--- src/rtl/dram_addr_sequencer.sv ---
// Single-bank DRAM sequencer driving 74F257 row/column address muxes,
// with DMA-over-CPU arbitration and CAS-before-RAS refresh.
module dram_addr_sequencer #(
    parameter int MA_W         = 9,
    parameter int T_RCD        = 2,
    parameter int T_CAS        = 2,
    parameter int T_RP         = 2,
    parameter int T_REF        = 3,
    parameter int REF_INTERVAL = 64
) (
    input  logic              CLK,
    input  logic              RESET,
    input  logic              CPU_REQ,
    input  logic [2*MA_W-1:0] CPU_ADDR,
    input  logic              CPU_WE,
    output logic              CPU_ACK,
    input  logic              DMA_REQ,
    input  logic [2*MA_W-1:0] DMA_ADDR,
    input  logic              DMA_WE,
    output logic              DMA_ACK,
    output logic [MA_W-1:0]   ROW_ADDR,
    output logic [MA_W-1:0]   COL_ADDR,
    output logic              MUX_S,
    output logic              _MUX_OE,
    output logic              _RAS,
    output logic              _CAS,
    output logic              _WE,
    output logic              REF_OVERRUN
);

    localparam int TMAX_A = (T_RCD > T_CAS) ? T_RCD : T_CAS;
    localparam int TMAX_B = (T_RP > T_REF) ? T_RP : T_REF;
    localparam int TMAX   = (TMAX_A > TMAX_B) ? TMAX_A : TMAX_B;
    localparam int CW     = $clog2(TMAX + 1);
    localparam int RW     = $clog2(REF_INTERVAL);

    localparam logic [CW-1:0] RCD_LAST = CW'(T_RCD - 1);
    localparam logic [CW-1:0] CAS_LAST = CW'(T_CAS - 1);
    localparam logic [CW-1:0] CAS_ACK  = CW'(T_CAS - 2);
    localparam logic [CW-1:0] RP_LAST  = CW'(T_RP - 1);
    localparam logic [CW-1:0] REF_LAST = CW'(T_REF - 1);
    localparam logic [RW-1:0] INT_LAST = RW'(REF_INTERVAL - 1);

    typedef enum logic [2:0] {
        IDLE,
        RAS_SETUP,
        RAS_ACT,
        COL,
        CAS_ACT,
        PRECHARGE,
        REF_CAS,
        REF_RAS
    } state_t;

    state_t        state;
    logic [CW-1:0] cnt;
    logic [RW-1:0] ref_cnt;
    logic          ref_pend;
    logic          lat_we;
    logic          gnt_dma;
    logic          ref_wrap;
    logic          ref_grant;

    assign ref_wrap  = (ref_cnt == INT_LAST);
    assign ref_grant = (state == IDLE) && ref_pend;

    always_ff @(posedge CLK or posedge RESET) begin
        if (RESET) begin
            state       <= IDLE;
            cnt         <= '0;
            ref_cnt     <= '0;
            ref_pend    <= 1'b0;
            lat_we      <= 1'b0;
            gnt_dma     <= 1'b0;
            CPU_ACK     <= 1'b0;
            DMA_ACK     <= 1'b0;
            ROW_ADDR    <= '0;
            COL_ADDR    <= '0;
            MUX_S       <= 1'b0;
            _MUX_OE     <= 1'b1;
            _RAS        <= 1'b1;
            _CAS        <= 1'b1;
            _WE         <= 1'b1;
            REF_OVERRUN <= 1'b0;
        end else begin
            CPU_ACK <= 1'b0;
            DMA_ACK <= 1'b0;
            ref_cnt <= ref_wrap ? '0 : ref_cnt + 1'b1;

            // A wrap coinciding with a grant re-arms pending without overrun
            if (ref_wrap) begin
                ref_pend <= 1'b1;
                if (ref_pend && !ref_grant) begin
                    REF_OVERRUN <= 1'b1;
                end
            end else if (ref_grant) begin
                ref_pend <= 1'b0;
            end

            unique case (state)
                IDLE: begin
                    cnt <= '0;
                    if (ref_pend) begin
                        state   <= REF_CAS;
                        _CAS    <= 1'b0;
                        _RAS    <= 1'b1;
                        _MUX_OE <= 1'b1;
                    end else if (DMA_REQ) begin
                        state    <= RAS_SETUP;
                        ROW_ADDR <= DMA_ADDR[2*MA_W-1:MA_W];
                        COL_ADDR <= DMA_ADDR[MA_W-1:0];
                        lat_we   <= DMA_WE;
                        gnt_dma  <= 1'b1;
                        MUX_S    <= 1'b0;
                        _MUX_OE  <= 1'b0;
                        _RAS     <= 1'b1;
                    end else if (CPU_REQ) begin
                        state    <= RAS_SETUP;
                        ROW_ADDR <= CPU_ADDR[2*MA_W-1:MA_W];
                        COL_ADDR <= CPU_ADDR[MA_W-1:0];
                        lat_we   <= CPU_WE;
                        gnt_dma  <= 1'b0;
                        MUX_S    <= 1'b0;
                        _MUX_OE  <= 1'b0;
                        _RAS     <= 1'b1;
                    end
                end
                RAS_SETUP: begin
                    state <= RAS_ACT;
                    cnt   <= '0;
                    _RAS  <= 1'b0;
                end
                RAS_ACT: begin
                    if (cnt == RCD_LAST) begin
                        state <= COL;
                        MUX_S <= 1'b1;
                        _WE   <= ~lat_we;
                    end else begin
                        cnt <= cnt + 1'b1;
                    end
                end
                COL: begin
                    state <= CAS_ACT;
                    cnt   <= '0;
                    _CAS  <= 1'b0;
                    if (CAS_LAST == '0) begin
                        if (gnt_dma) DMA_ACK <= 1'b1;
                        else         CPU_ACK <= 1'b1;
                    end
                end
                CAS_ACT: begin
                    if (cnt == CAS_LAST) begin
                        state   <= PRECHARGE;
                        cnt     <= '0;
                        _RAS    <= 1'b1;
                        _CAS    <= 1'b1;
                        _WE     <= 1'b1;
                        _MUX_OE <= 1'b1;
                        MUX_S   <= 1'b0;
                    end else begin
                        cnt <= cnt + 1'b1;
                        // ACK is registered, so raise it entering the last cycle
                        if (cnt == CAS_ACK) begin
                            if (gnt_dma) DMA_ACK <= 1'b1;
                            else         CPU_ACK <= 1'b1;
                        end
                    end
                end
                PRECHARGE: begin
                    if (cnt == RP_LAST) begin
                        state <= IDLE;
                        cnt   <= '0;
                    end else begin
                        cnt <= cnt + 1'b1;
                    end
                end
                REF_CAS: begin
                    state <= REF_RAS;
                    cnt   <= '0;
                    _RAS  <= 1'b0;
                end
                REF_RAS: begin
                    if (cnt == REF_LAST) begin
                        state <= PRECHARGE;
                        cnt   <= '0;
                        _RAS  <= 1'b1;
                        _CAS  <= 1'b1;
                    end else begin
                        cnt <= cnt + 1'b1;
                    end
                end
                default: begin
                    state <= IDLE;
                end
            endcase
        end
    end

endmodule

--- config.mk ---
export PLATFORM = ihp-sg13g2
export DESIGN_NAME = dram_addr_sequencer
export DESIGN_NICKNAME = d
export VERILOG_FILES = /design/src/rtl/dram_addr_sequencer.sv
export SDC_FILE = /design/constraint.sdc
export NUM_CORES = 1
export LEC_CHECK = 0
export ABC_AREA = 1
export BUFFER_PORTS_ARGS = -buffer_cell sg13g2_buf_1
export CAP_MARGIN = 15
export CORE_MARGIN = 24
export CORE_UTILIZATION = 45
export DETAILED_ROUTE_END_ITERATION = 7
export PLACE_DENSITY = 0.73
export SYNTH_ARGS = -nofsm -noshare
export SYNTH_HDL_FRONTEND = slang
export SYNTH_SLANG_ARGS = --single-unit
export TNS_END_PERCENT = 10
--- constraint.sdc ---
create_clock -name CLK -period 1.1 [get_ports CLK]
set_input_delay 0.165 -clock CLK [delete_from_list [all_inputs] [get_ports CLK]]
set_output_delay 0.165 -clock CLK [all_outputs]
set_load 0.05 [all_outputs]
--- ihp-sg13g2_excerpts/config.mk ---
# Some lines of ihp-sg13g2/config.mk
# A value set with ?= is a default, which the design's own settings replace.
export DONT_USE_CELLS += \
sg13g2_lgcp_1 \
sg13g2_sighold \
sg13g2_slgcp_1 \
sg13g2_dfrbp_2
export IO_PLACER_V ?= Metal2
export IO_PLACER_H ?= Metal3
export CORE_MARGIN ?= 17.5
export PLACE_DENSITY ?= 0.65
export MIN_ROUTING_LAYER    ?= Metal2
export MAX_ROUTING_LAYER    ?= Metal5
--- ihp-sg13g2_excerpts/tech.lef ---
# Some lines of ihp-sg13g2/lef/sg13g2_tech.lef
LAYER Metal2
  TYPE ROUTING ;
  DIRECTION VERTICAL ;
  PITCH 0.48 ;
  WIDTH 0.20 ;
END Metal2
LAYER Metal3
  TYPE ROUTING ;
  DIRECTION HORIZONTAL ;
  PITCH 0.42 ;
  WIDTH 0.20 ;
END Metal3
LAYER Metal4
  TYPE ROUTING ;
  DIRECTION VERTICAL ;
  PITCH 0.48 ;
  WIDTH 0.20 ;
END Metal4
LAYER Metal5
  TYPE ROUTING ;
  DIRECTION HORIZONTAL ;
  PITCH 0.42 ;
  WIDTH 0.20 ;
END Metal5
# Some lines of ihp-sg13g2/lef/sg13g2_stdcell.lef
SITE CoreSite
  CLASS CORE ;
  SIZE 0.48 BY 3.78 ;
END CoreSite
--- ihp-sg13g2_excerpts/setRC.tcl ---
# Some lines of ihp-sg13g2/setRC.tcl
# Resistance in kohm and capacitance in pF, per um of wire. Final timing uses extracted values instead.
set_layer_rc -layer Metal2 -resistance 2.53519E-03 -capacitance 1.69121E-04
set_layer_rc -layer Metal3 -resistance 1.54329E-03 -capacitance 1.82832E-04
set_layer_rc -layer Metal4 -resistance 6.31424E-04 -capacitance 1.66454E-04
set_layer_rc -layer Metal5 -resistance 6.84051E-04 -capacitance 8.57431E-05
set_wire_rc -signal -resistance 2.07259E-03 -capacitance 1.73072E-04
set_wire_rc -clock -resistance 2.48603E-03 -capacitance 1.44812E-04
--- ihp-sg13g2_excerpts/cells.lib ---
/* An excerpt, not the whole library; the values are those that the flow read. Cells: for some kinds
   of gate, the type with the most instances after synthesis of the first run. Some cells of the
   worst setup path after layout of the first run are included. Delay tables are given for some arcs
   of that path, cut to the rows and columns near its slews and loads. Everything else is left out.
   */
/* ihp-sg13g2/lib/sg13g2_stdcell_typ_1p20V_25C.lib */
library (sg13g2_stdcell_typ_1p20V_25C) {
  delay_model : table_lookup;
  capacitive_load_unit (1,pf);
  leakage_power_unit : "1pW";
  time_unit : "1ns";
  voltage_unit : "1V";
  nom_temperature : 25;
  nom_voltage : 1.2;
  operating_conditions (sg13g2_stdcell_typ_1p20V_25C) {
    process : 1;
    temperature : 25;
    voltage : 1.2;
  }
  lu_table_template (TIMING_DELAY_7x7ds1) {
    variable_1 : input_net_transition;
    variable_2 : total_output_net_capacitance;
  }
  cell (sg13g2_buf_1) {
    area : 7.2576;
    pin (X) {
      direction : "output";
      function : "A";
      max_capacitance : 0.3;
      timing () {
        related_pin : "A";
        timing_sense : positive_unate;
        timing_type : combinational;
        cell_fall (TIMING_DELAY_7x7ds1) {
          index_1 ("0.0186, 0.0966, 0.174");
          index_2 ("0.001, 0.0234, 0.039");
          values ( \
            "0.0526983, 0.107891, 0.142774", \
            "0.0854813, 0.142136, 0.177085", \
            "0.105421, 0.163464, 0.198522" \
          );
        }
      }
    }
    pin (A) {
      direction : "input";
      capacitance : 0.00226339;
    }
  }
  cell (sg13g2_dfrbpq_1) {
    area : 48.9888;
    cell_leakage_power : 510.516;
    pin (Q) {
      direction : "output";
      function : "IQ";
      max_capacitance : 0.3;
    }
    pin (CLK) {
      direction : "input";
      capacitance : 0.00276968;
    }
    pin (D) {
      direction : "input";
      capacitance : 0.00141962;
    }
    pin (RESET_B) {
      direction : "input";
      capacitance : 0.00508666;
    }
    ff (IQ,IQN) {
      clear : "RESET_B'";
      clocked_on : "CLK";
      next_state : "D";
    }
  }
  cell (sg13g2_dfrbpq_2) {
    area : 50.8032;
    pin (Q) {
      direction : "output";
      function : "IQ";
      max_capacitance : 0.6;
      timing () {
        related_pin : "CLK";
        timing_sense : non_unate;
        timing_type : rising_edge;
        cell_rise (TIMING_DELAY_7x7ds1) {
          index_1 ("0.0186, 0.0966, 0.174");
          index_2 ("0.001, 0.0468");
          values ( \
            "0.167479, 0.239245", \
            "0.205028, 0.276785", \
            "0.230715, 0.302456" \
          );
        }
      }
    }
    pin (CLK) {
      direction : "input";
      capacitance : 0.00277906;
    }
    pin (D) {
      direction : "input";
      capacitance : 0.00142328;
    }
    pin (RESET_B) {
      direction : "input";
      capacitance : 0.00513072;
    }
    ff (IQ,IQN) {
      clear : "RESET_B'";
      clocked_on : "CLK";
      next_state : "D";
    }
  }
  cell (sg13g2_inv_1) {
    area : 5.4432;
    pin (Y) {
      direction : "output";
      function : "!(A)";
      max_capacitance : 0.3;
      timing () {
        related_pin : "A";
        timing_sense : negative_unate;
        timing_type : combinational;
        cell_fall (TIMING_DELAY_7x7ds1) {
          index_1 ("0.0186, 0.0966, 0.174");
          index_2 ("0.001, 0.0234");
          values ( \
            "0.0198838, 0.0721482", \
            "0.0396842, 0.11785", \
            "0.0504068, 0.151895" \
          );
        }
      }
    }
    pin (A) {
      direction : "input";
      capacitance : 0.00286745;
    }
  }
  cell (sg13g2_nand2_1) {
    area : 7.2576;
    cell_leakage_power : 81.2456;
    pin (Y) {
      direction : "output";
      function : "!(A*B)";
      max_capacitance : 0.3;
      timing () {
        related_pin : "A";
        timing_sense : negative_unate;
        timing_type : combinational;
        cell_rise (TIMING_DELAY_7x7ds1) {
          index_1 ("0.0186, 0.0966");
          index_2 ("0.001, 0.0234");
          values ( \
            "0.022718, 0.0868603", \
            "0.0437056, 0.129513" \
          );
        }
      }
      timing () {
        related_pin : "B";
        timing_sense : negative_unate;
        timing_type : combinational;
        cell_fall (TIMING_DELAY_7x7ds1) {
          index_1 ("0.0186, 0.0966, 0.174");
          index_2 ("0.001, 0.0234");
          values ( \
            "0.0350609, 0.128175", \
            "0.0596944, 0.16506", \
            "0.0739712, 0.196359" \
          );
        }
      }
    }
    pin (A) {
      direction : "input";
      capacitance : 0.00288593;
    }
    pin (B) {
      direction : "input";
      capacitance : 0.00297812;
    }
  }
  cell (sg13g2_nand3_1) {
    area : 9.072;
    pin (Y) {
      direction : "output";
      function : "!(A*B*C)";
      max_capacitance : 0.3;
      timing () {
        related_pin : "B";
        timing_sense : negative_unate;
        timing_type : combinational;
        cell_rise (TIMING_DELAY_7x7ds1) {
          index_1 ("0.0186, 0.0966, 0.174");
          index_2 ("0.001, 0.0234, 0.039");
          values ( \
            "0.0295372, 0.0930953, 0.136422", \
            "0.057047, 0.136423, 0.18092", \
            "0.0721303, 0.171405, 0.220565" \
          );
        }
      }
    }
    pin (A) {
      direction : "input";
      capacitance : 0.00287977;
    }
    pin (B) {
      direction : "input";
      capacitance : 0.00300949;
    }
    pin (C) {
      direction : "input";
      capacitance : 0.00297917;
    }
  }
  cell (sg13g2_nor2_1) {
    area : 7.2576;
    cell_leakage_power : 82.9235;
    pin (Y) {
      direction : "output";
      function : "!(A+B)";
      max_capacitance : 0.3;
    }
    pin (A) {
      direction : "input";
      capacitance : 0.00304068;
    }
    pin (B) {
      direction : "input";
      capacitance : 0.00291906;
    }
  }
  cell (sg13g2_nor2_2) {
    area : 10.8864;
    pin (Y) {
      direction : "output";
      function : "!(A+B)";
      max_capacitance : 0.3;
      timing () {
        related_pin : "B";
        timing_sense : negative_unate;
        timing_type : combinational;
        cell_rise (TIMING_DELAY_7x7ds1) {
          index_1 ("0.0186, 0.0966");
          index_2 ("0.001, 0.0234, 0.039");
          values ( \
            "0.0310609, 0.0993172, 0.144975", \
            "0.0515849, 0.133242, 0.179925" \
          );
        }
      }
    }
    pin (A) {
      direction : "input";
      capacitance : 0.00580332;
    }
    pin (B) {
      direction : "input";
      capacitance : 0.00560432;
    }
  }
}
# Word-level counts from Yosys, hierarchy flattened
# Index checks and enable logic that the tools add are counted.
[totals]
ff_bits = 40
in_bits = 42
output_inout_bits = 26
word_cells = 109
[classes]
mux = 47
n_eq_ne = 19
bitwise = 2
addsub = 2
n_reduce_logical = 23
[ops]
columns = ["op", "n"]
rows = [
  ["9-bit 2-to-1 mux", 4],
  ["1-bit 2-to-1 mux", 25],
  ["3-bit one-hot mux with 8 select lines", 1],
  ["3-bit 2-to-1 mux", 7],
  ["2-bit != test, second input constant", 7],
  ["3-bit equality test, second input constant", 4],
  ["5-bit AND reduction", 2],
  ["3-bit AND reduction", 3],
  ["1-bit one-hot mux with 4 select lines", 2],
  ["2-bit one-hot mux with 4 select lines", 1],
  ["4-bit AND reduction", 2],
  ["2-bit nonzero test", 4],
  ["4-bit nonzero test", 2],
  ["6-bit by 1-bit adder with 6-bit output, second input constant", 1],
  ["3-bit by 2-bit equality test with 1-bit output, second input constant", 2],
  ["6-bit equality test, second input constant", 1],
  ["2-bit 2-to-1 mux", 3],
  ["6-bit 2-to-1 mux", 1],
  ["4-bit != test, second input constant", 1],
  ["1-bit one-hot mux with 2 select lines", 2],
  ["2-bit OR reduction", 2],
  ["4-bit OR reduction", 1],
  ["3-bit by 1-bit equality test with 1-bit output, second input constant", 1],
  ["3-bit zero test", 1],
  ["11 further kinds", 13],
]

# Depth between registers and ports, before layout
# Gate-level depths: netlist of the first run.
[depth]
word_depth = 5
depth_mapped = 9
mapped_depth_nobuf = 8

# Worst setup path after synthesis of the first run
# No wires, ideal clock.
[synth_timing]
path_type = "register to register"
startpoint = "reg state[1]"
endpoint = "reg COL_ADDR[0]"
slack_ns = 0.083
required_ns = 0.978
setup_ns = 0.122
path_buffers = 2
path_stages_with_launch = 8
synth_period_minus_slack_ns = 1.017
t_arrival_ns = 0.895
cell_sequence = "dfrbpq_1 -> buf_8 -> nor2_2 -> nand3_1 -> nor2_2 -> buf_8 -> nor2_1 -> a21oi_2"
[synth_between]
elab_chain_len = 2
[synth_rtl]
columns = ["item", "line", "source"]
rows = [
  ["start, declared", "55", "state_t state;"],
  ["start signal, assigned", "69", "state <= IDLE;"],
  ["start signal, assigned", "104", "state <= REF_CAS;"],
  ["start signal, assigned", "109", "state <= RAS_SETUP;"],
  ["3-bit zero test", "100", "unique case (state)"],
  ["3-bit AND reduction (no source line)", "n/a", ""],
  ["end signal, assigned", "111", "COL_ADDR <= DMA_ADDR[MA_W-1:0];"],
  ["end signal, assigned", "120", "COL_ADDR <= CPU_ADDR[MA_W-1:0];"],
  ["end, declared", "22", "output logic [MA_W-1:0] COL_ADDR,"],
]
# No other way between the ends.
# A chain may end at the register's enable or synchronous reset.

# Final worst setup path of the first run
[layout_timing]
startpoint = "reg state[1]"
endpoint = "reg state[2]"
[layout_between]
elab_chain_len = 3
elab_cells_between_ends = 15
classes_between = "eq/ne: 12; mux: 1; reduce/logical: 2"
[layout_rtl]
columns = ["item", "line"]
rows = [
  ["3-bit equality test, or another cell as far along", "100"],
  ["2-bit != test (no source line) or 4-bit != test (tied branches)", "n/a"],
  ["5-bit AND reduction (no source line)", "n/a"],
]
# Several ways; a longest one is shown, not always the timed one.

# Use of the excerpt's cells after synthesis of the first run
[synth_cells_by_type]
columns = ["lib_cell", "n", "total_area_um2"]
rows = [
  ["dfrbpq_1", 40, 1959.6],
  ["nand2_1", 29, 210.5],
  ["nor2_1", 29, 210.5],
  ["inv_1", 18, 98.0],
  ["nand3_1", 11, 99.8],
  ["buf_1", 4, 29.0],
  ["nor2_2", 2, 21.8],
  ["types not in the excerpt (15)", 94, 1057.8],
  ["total", 227, 3686.8],
]

# Slew, load and delay along the final worst setup path of the first run
# With extracted wires. A load is pins plus wire; the timer also models wire resistance, so a delay can differ from the table's value at that load.
[layout_launch]
path_type = "register to register"
launch_clk_at_ns = 0.2245
[layout_path_arcs]
columns = ["lib_cell", "arc", "edge_in_out", "wire_delay_in_ns", "input_transition_ns", "fanout", "load_pF", "cell_delay_ns"]
rows = [
  ["dfrbpq_2", "CLK->Q", "rise->rise", 0.0000, 0.0456, 6, 0.0243, 0.2170],
  ["buf_1", "A->X", "rise->rise", 0.0001, 0.0610, 3, 0.0111, 0.0975],
  ["inv_1", "A->Y", "rise->fall", 0.0000, 0.0544, 1, 0.0084, 0.0503],
  ["nor2_2", "B->Y", "fall->rise", 0.0001, 0.0377, 3, 0.0133, 0.0754],
  ["inv_1", "A->Y", "rise->fall", 0.0001, 0.0729, 2, 0.0084, 0.0569],
  ["nand2_1", "A->Y", "fall->rise", 0.0000, 0.0409, 3, 0.0150, 0.0727],
  ["nand3_1", "B->Y", "rise->fall", 0.0001, 0.0778, 3, 0.0097, 0.1282],
  ["buf_1", "A->X", "fall->fall", 0.0001, 0.1188, 2, 0.0089, 0.1113],
  ["nand3_1", "B->Y", "fall->rise", 0.0001, 0.0390, 1, 0.0047, 0.0478],
  ["nand2_1", "B->Y", "rise->fall", 0.0000, 0.0455, 1, 0.0018, 0.0470],
]
[layout_capture]
t_arrival_ns = 1.1293
required_ns = 1.2085
slack_ns = 0.0792

==> results.py, run 1 <==
metrics = {
    "synthesis": {
        "synthDistinctLibCells": 22,
        "synth_cells": 227,
        "syn_nets": 269,
        "ys_warn_count": 1,
        "ys_seq_area_share_pct": 53.2,
        "syn_avg_cell_area_um2": 16.2,
        "ys_seq_elements": 40,
        "syn_area_um2": 3690,
    },
    "power_and_ir_drop": {
        "power_mw": 5.79,
        "leakagePower_nw": 232,
        "peakVddDrop_mv": 8.01,
        "p_per_area_nw_per_um2": 1280,
    },
    "place": {
        "dp_hpwl_um": 5930,
        "dp_slack_ns": -0.0352,
        "gp_congestion": 0.542,
        "port_buffers": 67,
        "dp.cells": 311,
    },
    "drt": {
        "wirelength_um": 7140,
        "vias": 1691,
        "wl_per_cell_um": 21.8,
        "drt_iter0_drc": 44,
        "viasPerCell": 5.17,
        "first_pass_iters": 4,
        "drc_errors": 0,
        "postRouteAntennaNets": 0,
    },
    "worst_setup_path": {
        "critPathCapture": "state[2]$_DFFE_PP0P_",
        "cp_cell_sequence": "buf_1 -> inv_1 -> nor2_2 -> inv_1 -> nand2_1 -> nand3_1 -> buf_1 -> nand3_1 -> nand2_1",
        "critical_path_depth": 9,
        "critPathCaptureType": "flip-flop",
        "rr_startpoint": "state[1]$_DFFE_PP0P_",
        "worst-path-buf-inv": 4,
        "cpPeakStageDelay_ns": 0.22,
        "r2r_slack_ns": 0.08,
        "path_delay_family": "simple AND/OR/NAND/NOR gates",
        "worstReg2RegEnd": "state[2]$_DFFE_PP0P_",
        "cp_data_required_time_ns": 1.21,
        "worstPathMaxFanout": 6,
        "r2r_cells": 9,
        "crit_path_start_kind": "flip-flop",
        "crit_type": "flip-flop to flip-flop",
        "arrival_ns": 1.13,
        "startpoint": "state[1]$_DFFE_PP0P_",
        "crit_path_top_delay_cell": "dfrbpq_2",
    },
    "timing": {
        "hold_viol": 0,
        "finClkSkew_ns": 0.00749,
        "worst_slack_ns": 0.0791,
        "finalSetupTns_ns": 0,
        "timing.fmax_ghz": 0.980,
        "fanout_violations": 0,
        "maxSlewViolCount": 0,
        "post-route-min-period_ns": 1.02,
        "setup_violations": 0,
        "slew_headroom_pct": 90.6,
        "min_period_over_period_pct": 92.8,
        "worst_pin_slew_ns": 0.235,
    },
    "clock_tree": {
        "htree_levels": 3,
        "clk_latency_ns": 0.22,
        "cts_tree": "built",
        "path_clk_slew_ns": 0.05,
        "root_buffer": "buf_4",
        "clock-sinks": 40,
        "numCtsBuffers": 9,
        "clockBufferDepth": 2,
    },
    "flow_run": {
        "maxCapViolations": 0,
    },
    "grt": {
        "grt-ovfl-total": 0,
        "gr-usage-all-layers_pct": 5.21,
        "grt_pass1_wl_um": 10900,
        "grt_start_max_net_pins": 9,
        "grt_pass1_vias": 1708,
        "antenna_found_initial": 0,
    },
    "run_status": {
        "status": "completed",
    },
    "floorplan": {
        "die_area_um2": 19200,
        "die_h_um": 139,
        "initial_core_util_pct": 47.0,
        "core_area_um2": 7850,
        "n_tap_cell": 0,
        "io_pins": 68,
        "die_x_um": 139,
        "num_rows": 23,
    },
    "cells_and_area": {
        "drive_above_1_share_pct": 15.6,
        "fill_cells": 444,
        "final_util_pct": 57.6,
        "diodes": 0,
        "nets": 371,
        "area_delta_synth_final_pct": 22.6,
        "stdcell_count": 327,
    },
    "hold_path": {
        "hp-class": "primary input to flip-flop",
        "whs_path_depth": 3,
    },
}
==> flip-flops by register name (all words and copies together), names as in the netlist, 2 cells and up <==
name	cells
ref_cnt	6
state	3
COL_ADDR	9
ROW_ADDR	9
cnt	2
==> final cells by class <==
class / instances / area, um2 / area share (%)
Inverter: 18 / 98.0 / 2.17
Clock buffer: 9 / 131 / 2.89
Multi-Input combinational cell: 159 / 1490 / 32.9
Timing Repair Buffer: 101 / 840 / 18.6
Sequential cell: 40 / 1960 / 43.4
==> worst min-delay path by stage <==
stage / startpoint / endpoint / slack (ns)
final: DMA_REQ / gnt_dma$_DFFE_PP0P_ / 0.13
after global placement: gnt_dma$_DFFE_PP0P_ / CPU_ACK$_DFF_PP0_ / 0.24
after global routing: DMA_REQ / gnt_dma$_DFFE_PP0P_ / 0.14
after detailed placement: gnt_dma$_DFFE_PP0P_ / CPU_ACK$_DFF_PP0_ / 0.25
after CTS: DMA_REQ / gnt_dma$_DFFE_PP0P_ / 0.12
after floorplan: gnt_dma$_DFFE_PP0P_ / CPU_ACK$_DFF_PP0_ / 0.24
==> cells in the final DEF, fill, tap and decap left out, types with 5 or more instances in the layout <==
cell	instances
buf_1	85
dfrbpq_1	38
a21oi_1	5
o21ai_1	28
buf_4	10
buf_2	10
nor2_1	26
nor2_2	5
nand2_1	29
inv_1	18
nand3_1	11
a21oi_2	18
nand2b_1	20
nor2b_1	5
buf_8	5
==> power by group <==
part           internal [mW]  total (mW)  switching, mW
Sequential              2.66        2.85          0.188
Clock                  0.300       0.607          0.308
Combinational          0.760        2.33           1.57
==> cells by family after synthesis <==
logic type	count (synthesis)	share of synthesized area [%]
compound gates	53	15.8
simple gates	102	22.5
xor+xnor	4	1.57
flops	40	53.2
buf+inv	28	6.89
==> worst reg2reg max path, stage delays in order (launching register included) <==
cell	delay, ns
dfrbpq_2	0.22
buf_1	0.10
inv_1	0.05
nor2_2	0.08
inv_1	0.06
nand2_1	0.07
nand3_1	0.13
buf_1	0.11
nand3_1	0.05
nand2_1	0.05
==> cells in the mapped netlist <==
library cell	n	area (um2)
xor2_1	2	29.0
nor4_1	2	21.8
a21o_1	1	12.7
dfrbpq_1	40	1960
nand2_1	29	210
nor2_1	29	210
buf_2	1	9.07
o21ai_1	28	254
nor2b_1	6	54.4
nor2_2	2	21.8
or2_1	1	9.07
buf_1	4	29.0
nand2b_1	20	181
xnor2_1	2	29.0
a22oi_1	1	10.8
nor3_1	1	9.07
a21oi_2	18	261
nand3_1	11	99.8
buf_8	5	118
a21oi_1	5	45.4
nand3b_1	1	12.7
inv_1	18	98.0
==> metal layers <==
metal | vias up | global-route usage [%] | wire, um
Metal3 | 32 | 8.09 | 3060
Metal5 | - | 0 | 0
Metal1 | 971 | - | -
Metal4 | 0 | 0 | 186
Metal2 | 688 | 13.4 | 3890
==> stage by stage <==
| stage | hold slack [ns] | instance area, um2 |
|---|---|---|
| 3_3_place_gp | 0.243 | 4300 |
| 2_1_floorplan | 0.238 | 3690 |
| 3_5_place_dp | 0.247 | 4300 |
| 4_1_cts | 0.121 | 4450 |
| 5_1_grt | 0.141 | 4520 |
| 6_report | 0.132 | 4520 |
==> what timing repair did <==
action                     in CTS  in global routing
hold buffers                    0                  0
setup buffers                   2                  5
pin swaps                       0                  4
gates resized for setup         0                 13
setup endpoints to repair       3                 24
gates cloned                    0                  0
Note: power is estimated with default switching activity, not from simulation.
==> inputs of run 2 (changes only) <==
--- a/config.mk
+++ b/config.mk
@@ -6,12 +6,13 @@
 export NUM_CORES = 1
 export LEC_CHECK = 0
 export ABC_AREA = 1
-export BUFFER_PORTS_ARGS = -buffer_cell sg13g2_buf_1
 export CAP_MARGIN = 15
 export CORE_MARGIN = 24
 export CORE_UTILIZATION = 45
 export DETAILED_ROUTE_END_ITERATION = 7
-export PLACE_DENSITY = 0.73
+export DONT_BUFFER_PORTS = 1
+export MAX_ROUTING_LAYER = Metal4
+export PLACE_DENSITY = 0.62
 export SYNTH_ARGS = -nofsm -noshare
 export SYNTH_HDL_FRONTEND = slang
 export SYNTH_SLANG_ARGS = --single-unit
==> results.py, run 2 (synthesized netlist as in run 1, its figures left out) <==
metrics = {
    "power_and_ir_drop": {
        "peakVddDrop_mv": 7.41,
        "p_per_area_nw_per_um2": 1400,
        "power_mw": 5.54,
        "leakagePower_nw": 265,
    },
    "cells_and_area": {
        "drive_above_1_share_pct": 17.1,
        "final_util_pct": 50.4,
        "diodes": 0,
        "mostFrequentLayoutCell": "dfrbpq_1",
        "fill_cells": 449,
        "design_area_um2": 3950,
        "top_regs": "COL_ADDR: 9 flops, ROW_ADDR: 9 flops, ref_cnt: 6 flops",
        "area_delta_synth_final_pct": 7.18,
        "nets": 301,
        "final_cell_mix": "39 x dfrbpq_1, 28 x o21ai_1, 28 x nand2_1",
        "stdcell_count": 257,
    },
    "run_status": {
        "status": "completed",
    },
    "drt": {
        "drc_errors": 0,
        "postRouteAntennaNets": 0,
        "drt_iter0_drc": 73,
        "vias": 1488,
        "wl_per_cell_um": 26.0,
        "wirelength_um": 6690,
        "viasPerCell": 5.79,
        "first_pass_iters": 4,
    },
    "grt": {
        "antenna_found_initial": 0,
        "grt_pass1_vias": 1537,
        "grt_pass1_wl_um": 10100,
        "grt_start_max_net_pins": 9,
        "grt-ovfl-total": 0,
        "gr-usage-all-layers_pct": 6.76,
    },
    "clock_tree": {
        "path_clk_slew_ns": 0.04,
        "root_buffer": "buf_4",
        "cts_tree": "built",
        "clk_latency_ns": 0.22,
        "htree_levels": 3,
        "clock-sinks": 40,
        "numCtsBuffers": 9,
        "holdBufCountCts": 0,
        "clockBufferDepth": 2,
    },
    "worst_setup_path": {
        "cpPeakStageDelay_ns": 0.24,
        "arrival_ns": 1.15,
        "r2r_slack_ns": 0.06,
        "worstReg2RegEnd": "state[0]$_DFFE_PP0P_",
        "r2r_cells": 7,
        "crit_type": "flip-flop to flip-flop",
        "crit_path_top_delay_cell": "dfrbpq_1",
        "critPathCaptureType": "flip-flop",
        "cp_data_required_time_ns": 1.20,
        "rr_startpoint": "state[2]$_DFFE_PP0P_",
        "worstPathMaxFanout": 7,
        "cp_cell_sequence": "buf_1 -> o21ai_1 -> nand3_1 -> buf_4 -> buf_1 -> nand3_1 -> nand2_1",
        "startpoint": "state[2]$_DFFE_PP0P_",
        "crit_path_start_kind": "flip-flop",
        "critPathCapture": "state[0]$_DFFE_PP0P_",
    },
    "timing": {
        "worst_pin_slew_ns": 0.255,
        "min_period_over_period_pct": 95.0,
        "whs_ns": 0.0486,
        "maxSlewViolCount": 0,
        "finClkSkew_ns": 0.00508,
        "grt_setup_unrepaired": "true",
        "setup_violations": 0,
        "slew_headroom_pct": 89.8,
        "hold_viol": 0,
        "timing.fmax_ghz": 0.957,
        "worst_slack_ns": 0.0555,
        "finalSetupTns_ns": 0,
        "fanout_violations": 0,
        "post-route-min-period_ns": 1.04,
    },
    "floorplan": {
        "io_pins": 68,
        "core_area_um2": 7850,
        "die_h_um": 139,
        "n_tap_cell": 0,
        "num_rows": 23,
        "initial_core_util_pct": 47.0,
        "die_x_um": 139,
        "die_area_um2": 19200,
    },
    "place": {
        "dp.cells": 244,
        "dpl_cell_area_um2": 3760,
        "port_buffers": 0,
        "gp_congestion": 0.656,
        "dp_slack_ns": 0.00113,
        "dp_hpwl_um": 5540,
    },
    "hold_path": {
        "hp-class": "primary input to flip-flop",
    },
    "flow_run": {
        "maxCapViolations": 0,
    },
}
## run 2: cell count changes in the layout (fill, tap and decap cells not counted), sizes merged
cell	previous run	this run
buf	110	40
## run 2: worst min path at each step
stage | start | endpoint | slack (ns) | depth (start not counted)
4_1_cts | DMA_REQ | gnt_dma$_DFFE_PP0P_ | 0.04 | 2
3_5_place_dp | gnt_dma$_DFFE_PP0P_ | CPU_ACK$_DFF_PP0_ | 0.25 | 1
2_1_floorplan | gnt_dma$_DFFE_PP0P_ | CPU_ACK$_DFF_PP0_ | 0.24 | 1
5_1_grt | DMA_REQ | gnt_dma$_DFFE_PP0P_ | 0.02 | 2
6_report | DMA_REQ | gnt_dma$_DFFE_PP0P_ | 0.05 | 2
3_3_place_gp | gnt_dma$_DFFE_PP0P_ | CPU_ACK$_DFF_PP0_ | 0.24 | 1
## run 2: layout make-up
type / count / area [um2] / area share [%]
Clock buffer: 9 / 131 / 3.31
Sequential cell: 40 / 1960 / 49.6
Timing Repair Buffer: 31 / 272 / 6.89
Multi-Input combinational cell: 159 / 1490 / 37.6
Inverter: 18 / 99.8 / 2.53
## run 2: routing by layer
metal   GRT usage (%)  vias to the layer above  share of wire [%]  wire length (um)
Metal1              -                      832                  -                 -
Metal3           7.58                       13                 43              2900
Metal5              -                        -                  0                 0
Metal4         0.0954                        0                1.0                69
Metal2           12.4                      643                 56              3720
## run 2: critical path, delay by kind of cell, from the launching register on
family,cells,cell delay [ns]
AOI/OAI and AO/OA,1,0.10
buffers and inverters,3,0.37
DFF,1,0.24
and+or+nand+nor,3,0.20
## run 2: repair_timing
item                                    4_1_cts  5_1_grt
resized for setup                             0        8
setup buffers                                 2        2
pin swaps                                     1        4
endpoints found under the setup margin        3       14
## run 2: report_power, final
part           internal [mW]  switching, mW  total, mW
registers               2.66          0.740       3.40
logic                  0.591          0.933       1.52
clock network          0.300          0.309      0.609
